## src/rtl/uart_ctrl_pkg.sv

```systemverilog
// Shared constants and types for the buffered UART host controller.
// Covers the CPU-side and UART-side register maps, status bit positions and sequencer states.
package uart_ctrl_pkg;

  // CPU-side register map
  localparam logic [3:0] CpuAddrRx    = 4'd0;
  localparam logic [3:0] CpuAddrTx    = 4'd1;
  localparam logic [3:0] CpuAddrStat  = 4'd2;
  localparam logic [3:0] CpuAddrIe    = 4'd3;
  localparam logic [3:0] CpuAddrDivLo = 4'd4;
  localparam logic [3:0] CpuAddrDivHi = 4'd5;

  // UART-side register map
  localparam logic [3:0] UartAddrData  = 4'd0;
  localparam logic [3:0] UartAddrTx    = 4'd1;
  localparam logic [3:0] UartAddrStat  = 4'd2;
  localparam logic [3:0] UartAddrDivLo = 4'd4;
  localparam logic [3:0] UartAddrDivHi = 4'd5;

  // CPU status register bits
  localparam int unsigned StatRxNonempty = 0;
  localparam int unsigned StatRxFull     = 1;
  localparam int unsigned StatTxEmpty    = 2;
  localparam int unsigned StatTxFull     = 3;
  localparam int unsigned StatTxOvf      = 6;
  localparam int unsigned StatRxOvr      = 7;

  // UART status register bits
  localparam int unsigned UStatTxDone  = 0;
  localparam int unsigned UStatRxReady = 1;

  typedef enum logic [2:0] {
    StIdle,
    StPoll,
    StRx,
    StTx,
    StXclr,
    StDivLo,
    StDivHi
  } seq_state_e;

endpackage

```

## src/rtl/sync_fifo.sv

```systemverilog
// Byte-wide synchronous FIFO with head-of-queue visibility.
// A push into a full FIFO is accepted when a pop happens in the same cycle.
module sync_fifo #(
  parameter int unsigned DEPTH = 8
) (
  input  logic       clk,
  input  logic       reset,
  input  logic       push,
  input  logic [7:0] wdata,
  input  logic       pop,
  output logic [7:0] head,
  output logic       full,
  output logic       empty
);
  localparam int unsigned AW = $clog2(DEPTH);
  localparam logic [AW:0] FullCnt = DEPTH[AW:0];

  logic [7:0]    mem_q [DEPTH];
  logic [AW-1:0] wptr_q, wptr_d, rptr_q, rptr_d;
  logic [AW:0]   cnt_q, cnt_d;
  logic          do_push, do_pop;

  assign empty   = (cnt_q == '0);
  assign full    = (cnt_q == FullCnt);
  assign do_pop  = pop & ~empty;
  assign do_push = push & (~full | do_pop);
  assign head    = mem_q[rptr_q];

  always_comb begin
    wptr_d = wptr_q;
    rptr_d = rptr_q;
    cnt_d  = cnt_q;
    if (do_push) wptr_d = wptr_q + 1'b1;
    if (do_pop)  rptr_d = rptr_q + 1'b1;
    if (do_push && !do_pop)      cnt_d = cnt_q + 1'b1;
    else if (!do_push && do_pop) cnt_d = cnt_q - 1'b1;
  end

  always_ff @(posedge clk or posedge reset) begin
    if (reset) begin
      wptr_q <= '0;
      rptr_q <= '0;
      cnt_q  <= '0;
    end else begin
      wptr_q <= wptr_d;
      rptr_q <= rptr_d;
      cnt_q  <= cnt_d;
    end
  end

  // Storage needs no reset: contents are only visible through the count.
  always_ff @(posedge clk) begin
    if (do_push) mem_q[wptr_q] <= wdata;
  end

endmodule

```

## src/rtl/uart_fifo_ctrl.sv

```systemverilog
// Host-side UART controller: CPU-visible TX/RX FIFOs plus a sequencer that polls
// the UART status, moves bytes and pushes divisor updates over the UART register bus.
module uart_fifo_ctrl #(
  parameter int unsigned DEPTH     = 8,
  parameter int unsigned DIV_RESET = 43
) (
  input  logic       clk,
  input  logic       reset,
  input  logic [3:0] io_addr,
  input  logic [7:0] io_wdata,
  input  logic       io_write,
  input  logic       io_read,
  output logic [7:0] io_rdata,
  output logic       interrupt,
  output logic [3:0] u_addr,
  output logic [7:0] u_wdata,
  output logic       u_write,
  output logic       u_read,
  input  logic [7:0] u_rdata,
  input  logic       u_interrupt
);
  import uart_ctrl_pkg::*;

  seq_state_e  state_q, state_d;
  logic        tx_busy_q, tx_busy_d;
  logic        div_pend_q, div_pend_d;
  logic [1:0]  ie_q, ie_d;
  logic        rx_ovr_q, rx_ovr_d;
  logic        tx_ovf_q, tx_ovf_d;
  logic [11:0] div_q, div_d;

  logic       rx_push, rx_pop, rx_full, rx_empty;
  logic       tx_push, tx_pop, tx_full, tx_empty;
  logic [7:0] rx_head, tx_head, status;
  logic       div_wr;

  assign rx_push = (state_q == StRx);
  assign rx_pop  = io_read && (io_addr == CpuAddrRx);
  assign tx_push = io_write && (io_addr == CpuAddrTx);
  assign tx_pop  = (state_q == StTx);
  assign div_wr  = io_write && ((io_addr == CpuAddrDivLo) || (io_addr == CpuAddrDivHi));

  sync_fifo #(.DEPTH(DEPTH)) u_rx_fifo (
    .clk  (clk),
    .reset(reset),
    .push (rx_push),
    .wdata(u_rdata),
    .pop  (rx_pop),
    .head (rx_head),
    .full (rx_full),
    .empty(rx_empty)
  );

  sync_fifo #(.DEPTH(DEPTH)) u_tx_fifo (
    .clk  (clk),
    .reset(reset),
    .push (tx_push),
    .wdata(io_wdata),
    .pop  (tx_pop),
    .head (tx_head),
    .full (tx_full),
    .empty(tx_empty)
  );

  always_comb begin
    state_d   = state_q;
    tx_busy_d = tx_busy_q;
    case (state_q)
      StIdle: begin
        if (div_pend_q)                  state_d = StDivLo;
        else if (u_interrupt)            state_d = StPoll;
        else if (!tx_busy_q && !tx_empty) state_d = StTx;
      end
      StPoll: begin
        if (u_rdata[UStatTxDone]) tx_busy_d = 1'b0;
        if (u_rdata[UStatRxReady])                state_d = StRx;
        else if (u_rdata[UStatTxDone] && tx_empty) state_d = StXclr;
        else                                      state_d = StIdle;
      end
      StTx: begin
        tx_busy_d = 1'b1;
        state_d   = StIdle;
      end
      StDivLo: state_d = StDivHi;
      default: state_d = StIdle;
    endcase
  end

  always_comb begin
    ie_d       = ie_q;
    div_d      = div_q;
    rx_ovr_d   = rx_ovr_q;
    tx_ovf_d   = tx_ovf_q;
    div_pend_d = div_pend_q;
    if (io_write) begin
      case (io_addr)
        CpuAddrStat: begin
          if (io_wdata[7]) rx_ovr_d = 1'b0;
          if (io_wdata[6]) tx_ovf_d = 1'b0;
        end
        CpuAddrIe:    ie_d        = io_wdata[1:0];
        CpuAddrDivLo: div_d[7:0]  = io_wdata;
        CpuAddrDivHi: div_d[11:8] = io_wdata[3:0];
        default: ;
      endcase
    end
    // A new overflow event wins over a simultaneous clear.
    if (rx_push && rx_full && !rx_pop) rx_ovr_d = 1'b1;
    if (tx_push && tx_full && !tx_pop) tx_ovf_d = 1'b1;
    if (state_q == StDivHi) div_pend_d = 1'b0;
    if (div_wr)             div_pend_d = 1'b1;
  end

  always_ff @(posedge clk or posedge reset) begin
    if (reset) begin
      state_q    <= StIdle;
      tx_busy_q  <= 1'b0;
      div_pend_q <= 1'b0;
      ie_q       <= 2'b00;
      rx_ovr_q   <= 1'b0;
      tx_ovf_q   <= 1'b0;
      div_q      <= DIV_RESET[11:0];
    end else begin
      state_q    <= state_d;
      tx_busy_q  <= tx_busy_d;
      div_pend_q <= div_pend_d;
      ie_q       <= ie_d;
      rx_ovr_q   <= rx_ovr_d;
      tx_ovf_q   <= tx_ovf_d;
      div_q      <= div_d;
    end
  end

  always_comb begin
    u_addr  = 4'd0;
    u_wdata = 8'h00;
    u_write = 1'b0;
    u_read  = 1'b0;
    case (state_q)
      StPoll:  begin u_read  = 1'b1; u_addr = UartAddrStat; end
      StRx:    begin u_read  = 1'b1; u_addr = UartAddrData; end
      StTx:    begin u_write = 1'b1; u_addr = UartAddrTx;    u_wdata = tx_head;             end
      StXclr:  begin u_write = 1'b1; u_addr = UartAddrStat;  u_wdata = 8'h01;               end
      StDivLo: begin u_write = 1'b1; u_addr = UartAddrDivLo; u_wdata = div_q[7:0];          end
      StDivHi: begin u_write = 1'b1; u_addr = UartAddrDivHi; u_wdata = {4'h0, div_q[11:8]}; end
      default: ;
    endcase
  end

  always_comb begin
    status                 = 8'h00;
    status[StatRxNonempty] = ~rx_empty;
    status[StatRxFull]     = rx_full;
    status[StatTxEmpty]    = tx_empty;
    status[StatTxFull]     = tx_full;
    status[StatTxOvf]      = tx_ovf_q;
    status[StatRxOvr]      = rx_ovr_q;
  end

  always_comb begin
    case (io_addr)
      CpuAddrRx:    io_rdata = rx_empty ? 8'h00 : rx_head;
      CpuAddrStat:  io_rdata = status;
      CpuAddrIe:    io_rdata = {6'b0, ie_q};
      CpuAddrDivLo: io_rdata = div_q[7:0];
      CpuAddrDivHi: io_rdata = {4'h0, div_q[11:8]};
      default:      io_rdata = 8'h00;
    endcase
  end

  assign interrupt = (ie_q[0] & ~rx_empty) | (ie_q[1] & tx_empty) | rx_ovr_q | tx_ovf_q;

endmodule

```

## config.mk

```make
export PLATFORM = asap7
export DESIGN_NAME = uart_fifo_ctrl
export DESIGN_NICKNAME = d
export VERILOG_FILES = /design/src/rtl/uart_ctrl_pkg.sv /design/src/rtl/sync_fifo.sv /design/src/rtl/uart_fifo_ctrl.sv
export SDC_FILE = /design/constraint.sdc
export NUM_CORES = 1
export LEC_CHECK = 0
export BUFFER_PORTS_ARGS = -buffer_cell BUFx2_ASAP7_75t_R
export CAP_MARGIN = 10
export CORE_MARGIN = 1.2
export CORE_UTILIZATION = 25
export CORNER = BC
export DETAILED_ROUTE_END_ITERATION = 7
export GPL_ROUTABILITY_DRIVEN = 0
export PLACE_DENSITY_LB_ADDON = 0.08
export SETUP_SLACK_MARGIN = 10.0
export SYNTH_ARGS = -nofsm -noshare
export SYNTH_HDL_FRONTEND = slang
export SYNTH_HIERARCHICAL = 1
export SYNTH_MINIMUM_KEEP_SIZE = 0
export SYNTH_SLANG_ARGS = --single-unit
export TNS_END_PERCENT = 20
```

## constraint.sdc

```tcl
# times in ps, capacitances in fF
create_clock -name clk -period 552 [get_ports clk]
set_input_delay 55.2 -clock clk [delete_from_list [all_inputs] [get_ports clk]]
set_output_delay 55.2 -clock clk [all_outputs]
set_load 0.5 [all_outputs]
```

==> flow_metrics.py, run 1 <==
metrics = {
    "final_layout": {
        "drive_gt1_share_pct": 27.8,
        "final_cell_mix": "INVx1 (168), DFFHQNx1 (128), AND3x1 (112)",
        "syn_to_final_growth_pct": 8.30,
        "n_antenna_cell": 0,
        "nFillCells": 2503,
        "layout.cells.non_filler": 1296,
        "postLayoutCoreUtil_pct": 27.4,
        "final_common_cell": "INVx1",
        "fin_nets": 1140,
    },
    "setup_path": {
        "crit_family": "compound AO/OA/AOI/OAI gates",
        "slowest_stage": "DFFASRHQNx1",
        "crit_type": "register to primary output",
        "start_kind": "register",
        "crit_buf_inv": 2,
        "cp-startpoint": "u_rx_fifo/rptr_q[0]$_DFFE_PP0P_",
        "regToRegSetupSlack_ps": 216,
        "crit_chain": "INVx1 -> OA211x2 -> AO21x1 -> OA21x2 -> AO32x1 -> OR3x1 -> BUFx2",
        "worstPathArrival_ps": 339,
        "r2r_start": "state_q[0]$_DFFE_PP0P_",
        "slowest_delay_ps": 92,
        "path_max_fanout": 21,
        "crit_path_end_kind": "primary output",
        "worstPathRequired_ps": 497,
    },
    "power": {
        "ir_worst_vdd_mv": 3.28,
        "p_leak_uw": 0.0893,
        "pwr_density_cell_nw_per_um2": 17100,
    },
    "timing": {
        "finClkSkew_ps": 5.77,
        "grt_setup_unrepaired": "false",
        "fin_crit_sh_pct": 71.4,
        "setup_viol": 0,
        "hold_viol": 0,
        "setup-tns-final_ps": 0,
        "finalMaxSlewViolations": 0,
        "hold_slack_ps": 12.5,
        "setup_ws_ps": 158,
        "clock.fmax_ghz": 2.54,
        "relSlewSlack_pct": 53.0,
        "fin_crit_ps": 394,
        "timing_worst_slew_pin_value_ps": 150,
    },
    "yosys": {
        "syn-cell-area_sq_um": 134,
        "ys_seq_area_share_pct": 39.5,
        "synth_top_area_share_pct": 27.9,
        "ys_seq_elements": 169,
        "syn_avg_cell_area_sq_um": 0.124,
        "ys_warn_count": 34,
        "synth_cell_types": 40,
        "syn_inst": 1076,
        "synth_area_leaders": "DFFHQNx1 (28%), DFFASRHQNx1 (12%), AND3x1 (7.3%)",
        "synth_top_area_cell": "DFFHQNx1",
    },
    "global_routing": {
        "track_usage_pct": 6.81,
        "grt_pass1_vias": 8284,
        "grt_overflow_total": 0,
        "grt_max_degree": 44,
        "grt_pass1_wl_microns": 5240,
    },
    "detailed_routing": {
        "vias_per_cell": 7.28,
        "first_iter_violations": 238,
        "vias": 9431,
        "dr.pass1.iters": 4,
        "post-route-drc-count": 0,
        "ant_nets": 0,
        "wl_per_cell_microns": 2.81,
        "wl_microns": 3640,
    },
    "clocking": {
        "numCtsBuffers": 17,
        "clock_sinks": 169,
        "cts_tree": "built",
        "cts_setup_buffers": 0,
        "clkLatencyLatePin_ps": 62,
        "hold_buffers": 0,
        "cts-root-buf": "BUFx8",
        "cts.clk_slew.worst_paths_ps": 10,
        "cts_resized": 0,
        "ctsHtreeMaxLevel": 4,
        "clockBufferDepth": 2,
    },
    "place": {
        "numPortBuffers": 46,
        "dpl_worst_slack_ps": 220,
        "dp.final_hpwl_microns": 2560,
        "numPlacedInstances": 1264,
    },
    "floorplanning": {
        "design.die.area_sq_um": 652,
        "coreArea_sq_um": 529,
        "fp.dieW_microns": 25.5,
        "rows": 85,
        "die_h_microns": 25.5,
        "io_pins": 48,
        "start_util_pct": 25.3,
    },
    "hold_path": {
        "hp-class": "input port to asynchronous set/reset pin",
    },
    "run_status": {
        "status": "finished, final reports clean",
    },
    "run": {
        "drv_cap": 0,
    },
}
[cell type report]
cell class                      instances  area, sq um  area share, %
Tap cell                              170         4.96           3.42
Sequential cell                       169         52.9           36.5
Clock inverter                          6        0.496          0.342
Inverter                              169         7.41           5.11
Timing Repair Buffer                   50         3.70           2.55
Clock buffer                           26         7.46           5.15
Multi-Input combinational cell        664         66.3           45.7
Tie cell                               42         1.84           1.27
[per-stage QoR]
step	power (uW)	cell area, sq um
after CTS	2510	145
after global placement	1910	137
after global routing	2580	145
after detailed placement	1900	137
final	2490	145
after floorplan	1790	136
[state kept, by name (all words and copies together) (netlist names)]
signal	flops
u_tx_fifo/cnt_q	4
tx_ovf_q	1
u_tx_fifo/rptr_q	3
div_pend_q	1
state_q	3
u_tx_fifo/wptr_q	3
u_rx_fifo/cnt_q	4
u_rx_fifo/wptr_q	3
div_q	12
u_rx_fifo/rptr_q	3
rx_ovr_q	1
tx_busy_q	1
ie_q	2
u_rx_fifo/mem_q	64
u_tx_fifo/mem_q	64
[logic make-up after synthesis]
logic type | synth area share [%]
buf+inv | 10.9
fa+ha+maj | 0.305
flops | 39.5
simple gates | 24.2
other cells | 0.131
compound gates | 23.2
xor+xnor | 1.80
[layer usage]
metal	up-vias	wire (microns)	GRT usage [%]
M1	3669	-	-
M2	5399	1670	16.3
M3	302	1740	13.2
M4	61	142	1.57
M5	0	90	2.18
M6	0	0	0
M7	-	0	0
[worst reg2reg max path, stage delays in order, from the launching register on]
cell	delay, ps
DFFASRHQNx1	73
NOR2x1	28
NAND2x1	23
INVx1	28
INVx1	26
AO21x1	18
NAND2x1	14
FAx1	35
INVx1	17
OR5x1	36
NAND2x1	9
OR4x1	13
[cell usage after synthesis]
cell type and count:
OR4x1 7, INVx1 168, OR3x1 27, AND2x2 21
AND5x1 5, XNOR2x2 12, OR2x2 4, NOR2x1 26
AO21x1 98, NAND3x2 4, BUFx4 2, FAx1 2
TIEHIx1 3, AO22x1 4, BUFx12f 3, INVx2 1
OAI22x1 3, AND3x1 112, DFFHQNx1 128, BUFx5 2
TIELOx1 1, BUFx3 11, OAI21x1 10, NAND2x1 103
AO32x1 5, AND4x1 21, AND4x2 12, BUFx4f 4
OA21x2 57, BUFx6f 14, OR5x1 4, AO222x2 4
XOR2x2 3, AOI22x1 5, AO21x2 54, AOI221x1 2
OR4x2 2, OA211x2 57, BUFx2 34, DFFASRHQNx1 41
[final timing paths]
check	end	depth (start not counted)
worst max-delay path	io_rdata[1]	7
worst min-delay path	u_rx_fifo/cnt_q[1]$_DFFE_PP0P_	2
worst max register to register	u_tx_fifo/cnt_q[2]$_DFFE_PP0P_	11
worst min register to register	tx_busy_q$_DFFE_PP0P_	1
max in group asynchronous	div_q[0]$_DFFE_PP1P_	2
min in group clk	u_rx_fifo/mem_q[0][5]$_DFFE_PP_	2
[report_power, final]
group / leakage (uW) / switching (uW) / internal, uW / total, uW
clock: 0.00782 / 215 / 392 / 607
combinational: 0.0564 / 478 / 492 / 970
sequential: 0.0251 / 173 / 735 / 908
total: 0.0893 / 866 / 1620 / 2490
No activity file was read; power rests on OpenSTA's default activity.
==> run 2: changes to the inputs <==
--- a/config.mk
+++ b/config.mk
@@ -5,6 +5,7 @@
 export SDC_FILE = /design/constraint.sdc
 export NUM_CORES = 1
 export LEC_CHECK = 0
+export ABC_AREA = 1
 export BUFFER_PORTS_ARGS = -buffer_cell BUFx2_ASAP7_75t_R
 export CAP_MARGIN = 10
 export CORE_MARGIN = 1.2
==> constraint.sdc (replaced) <==
# times in ps, capacitances in fF
create_clock -name clk -period 348 [get_ports clk]
set_input_delay 34.8 -clock clk [delete_from_list [all_inputs] [get_ports clk]]
set_output_delay 34.8 -clock clk [all_outputs]
set_load 0.5 [all_outputs]
==> run 2 against run 1 <==
  * Flip-flop and latch count did not move
  * Routed wire length shrank 0.47%
  * Die area increased by 6.0%
  * Clock-buffer cell count increased by 1
  * Largest power group unchanged
  * First-iteration DRC count shrank 49%
  * Clock power is 65% higher
  * Highest routed layer unchanged
==> flow_metrics.py, run 2 <==
metrics = {
    "timing": {
        "clock.fmax_ghz": 3.16,
        "hold_viol": 0,
        "setup-tns-final_ps": 0,
        "timing_worst_slew_pin_value_ps": 156,
        "finClkSkew_ps": 7.75,
        "setup_viol": 0,
        "grt_setup_unrepaired": "false",
        "fin_crit_ps": 316,
        "relSlewSlack_pct": 51.1,
        "fin_crit_sh_pct": 90.9,
        "finalMaxSlewViolations": 0,
        "hold_slack_ps": 4.31,
    },
    "floorplanning": {
        "start_util_pct": 25.5,
        "design.die.area_sq_um": 692,
        "die_h_microns": 26.3,
        "io_pins": 48,
        "rows": 87,
        "coreArea_sq_um": 559,
        "fp.dieW_microns": 26.3,
    },
    "power": {
        "p_sw_uw": 1650,
        "combPwrFrac_pct": 43.5,
        "clkPwrFrac_pct": 23.1,
        "internal-power_uw": 2680,
        "pwr_density_cell_nw_per_um2": 27400,
        "p_leak_uw": 0.0877,
        "ir_worst_vdd_mv": 5.34,
        "swShare_pct": 38.1,
        "seq_power_share_pct": 33.4,
    },
    "final_layout": {
        "n_antenna_cell": 0,
        "top_regs": "u_rx_fifo/mem_q (64), u_tx_fifo/mem_q (64), div_q (12)",
        "drive_gt1_share_pct": 15.4,
        "fin_nets": 1268,
        "syn_to_final_growth_pct": 10.7,
        "final_cell_mix": "NOR2x1 (241), AO21x1 (182), INVx1 (152)",
        "final_common_cell": "NOR2x1",
    },
    "detailed_routing": {
        "vias": 9500,
        "ant_nets": 0,
        "wl_m4_microns": 115,
        "m2_length_microns": 1740,
        "wl_microns": 3620,
        "wl_per_cell_microns": 2.54,
        "vias_per_cell": 6.66,
        "first_iter_violations": 121,
        "wl_m3_microns": 1710,
        "dr.pass1.iters": 4,
        "post-route-drc-count": 0,
    },
    "setup_path": {
        "crit_path_end_kind": "primary output",
        "crit_buf_inv": 3,
        "r2r_start": "state_q[1]$_DFFE_PP0P_",
        "worstPathArrival_ps": 281,
        "path_max_fanout": 24,
        "r2r-end": "u_tx_fifo/cnt_q[2]$_DFFE_PP0P_",
        "crit_chain": "INVx2 -> BUFx6f -> AO21x1 -> AO21x1 -> AO21x1 -> NAND2x1 -> AND4x1 -> NOR2x1 -> NAND2x1 -> BUFx2",
        "ff2ff_path_depth": 9,
        "crit_type": "register to primary output",
        "regToRegSetupSlack_ps": 56,
        "crit_cells": 10,
        "path_common_cell": "AO21x1",
        "slowest_delay_ps": 46,
        "slowest_stage": "DFFASRHQNx1",
        "worstPathRequired_ps": 313,
        "start_kind": "register",
        "crit_family": "simple AND/OR/NAND/NOR gates",
    },
    "clocking": {
        "cts.clk_slew.worst_paths_ps": 11,
        "cts-root-buf": "BUFx8",
        "clock_sinks": 169,
        "clkLatencyLatePin_ps": 63,
        "numCtsBuffers": 17,
        "ctsHtreeMaxLevel": 4,
        "clockBufferDepth": 2,
        "cts_tree": "built",
    },
    "yosys": {
        "syn_inst": 1175,
        "synthTopCellsByCount": "NOR2x1 (241), AO21x1 (182), INVx1 (154)",
        "ys_warn_count": 34,
        "ys.flop_type": "DFFHQNx1",
        "ys_seq_elements": 169,
        "syn-cell-area_sq_um": 143,
        "synth_cell_types": 38,
        "ys_async_sr_fraction_pct": 24.3,
        "yosysMostFrequentCell": "NOR2x1",
        "syn_avg_cell_area_sq_um": 0.122,
        "synth_area_leaders": "DFFHQNx1 (26%), NOR2x1 (15%), AO21x1 (11%)",
        "ys_seq_area_share_pct": 37.0,
        "synth_top_area_share_pct": 26.1,
        "synth_top_area_cell": "DFFHQNx1",
    },
    "global_routing": {
        "grtUsagem4_pct": 1.56,
        "grt_overflow_total": 0,
        "grt_pass1_wl_microns": 5440,
        "use_m3_pct": 12.5,
        "grtUsagem2_pct": 15.9,
        "grt_most_used_layer": "M2",
        "grt_max_degree": 35,
        "track_usage_pct": 6.47,
        "grt_pass1_vias": 8925,
    },
    "hold_path": {
        "hp-class": "input port to asynchronous set/reset pin",
    },
    "run": {
        "drv_cap": 0,
    },
    "place": {
        "dp.final_hpwl_microns": 2530,
        "numPortBuffers": 46,
    },
    "run_status": {
        "status": "finished, final reports clean",
    },
}
## run 2: cell count changes after synthesis, moves of 16 or more
cell	delta
NOR2x1	+215
OR3x1	-24
BUFx2	+16
AOI21x1	+104
OAI21x1	+19
AND3x1	-96
AND4x1	-19
OA21x2	-35
NAND2x1	-17
OA211x2	-56
AO21x2	-53
AO21x1	+84
## run 2: metrics by stage
step                      setup WS (ps)  total power, uW  area [sq um]  utilization [%]  instances
after global routing               16.3             4510           158             28.3       1427
after CTS                          14.9             4380           158             28.3       1427
final                              31.8             4330           158             28.3       1427
after detailed placement           49.6             3370           149             26.6       1385
after global placement             52.0             3380           149             26.6       1385
after floorplan                    96.1             3110           144                -       1213
## run 2: worst register-to-register path: cells and delay by family (launching register included)
family,cells,stage delay (ps)
AOI/OAI and AO/OA,3,70
adders and majority gates,1,32
buffers and inverters,2,32
DFF,1,57
and+or+nand+nor,3,85
## run 2: logic make-up (layout without fill, tap and decap cells)
family                     Yosys count  after routing  synth area share (%)
and+or+nand+nor                    402            402                  26.6
xor gates and xnor gates            16             16                  1.80
adders and majority gates            2              2                 0.286
AOI/OAI and AO/OA                  351            351                  24.9
DFF                                169            169                  37.0
other                                4             42                 0.123
buffers and inverters              231            271                  9.29
## run 2: final cells by class
| cell class | count | area [sq um] |
|---|---|---|
| clock buffer | 27 | 7.84 |
| clock inverter | 4 | 0.642 |
| fill | 2614 | 401 |
| inverter | 162 | 7.29 |
| multi-input combinational | 771 | 76.5 |
| sequential | 169 | 52.9 |
| tap | 174 | 5.07 |
| tie | 42 | 1.84 |
| timing repair buffer | 78 | 6.05 |
## run 2: worst max path at each step
stage | from | to
floorplan | state_q[1]$_DFFE_PP0P_ | u_tx_fifo/cnt_q[2]$_DFFE_PP0P_
detailed placement | io_addr[2] | u_rx_fifo/mem_q[1][4]$_DFFE_PP_
finish | u_rx_fifo/rptr_q[0]$_DFFE_PP0P_ | io_rdata[1]
global placement | state_q[1]$_DFFE_PP0P_ | u_tx_fifo/mem_q[1][2]$_DFFE_PP_
CTS | u_rx_fifo/rptr_q[0]$_DFFE_PP0P_ | io_rdata[1]
global route | u_rx_fifo/rptr_q[0]$_DFFE_PP0P_ | io_rdata[1]
## run 2: metal layers
| layer | up-vias | share of wire (%) |
|---|---|---|
| M7 | - | 0 |
| M6 | 0 | 0 |
| M5 | 0 | 1.7 |
| M4 | 51 | 3.2 |
| M3 | 238 | 47 |
| M2 | 5413 | 48 |
| M1 | 3798 | - |
## run 2: timing repair
item,in CTS,in global routing
endpoints found under the hold margin,62,0
hold buffers,11,0
resized for setup,0,2
setup buffers,0,0
setup endpoints to repair,0,1
## run 2: power groups by stage
stage | Combinational (uW) | Sequential [uW] | Clock, uW
3_3_place_gp | 1900 | 1470 | 0
4_1_cts | 1910 | 1450 | 1020
5_1_grt | 2000 | 1470 | 1040
3_5_place_dp | 1900 | 1470 | 0
2_1_floorplan | 1690 | 1420 | 0
6_report | 1880 | 1450 | 1000
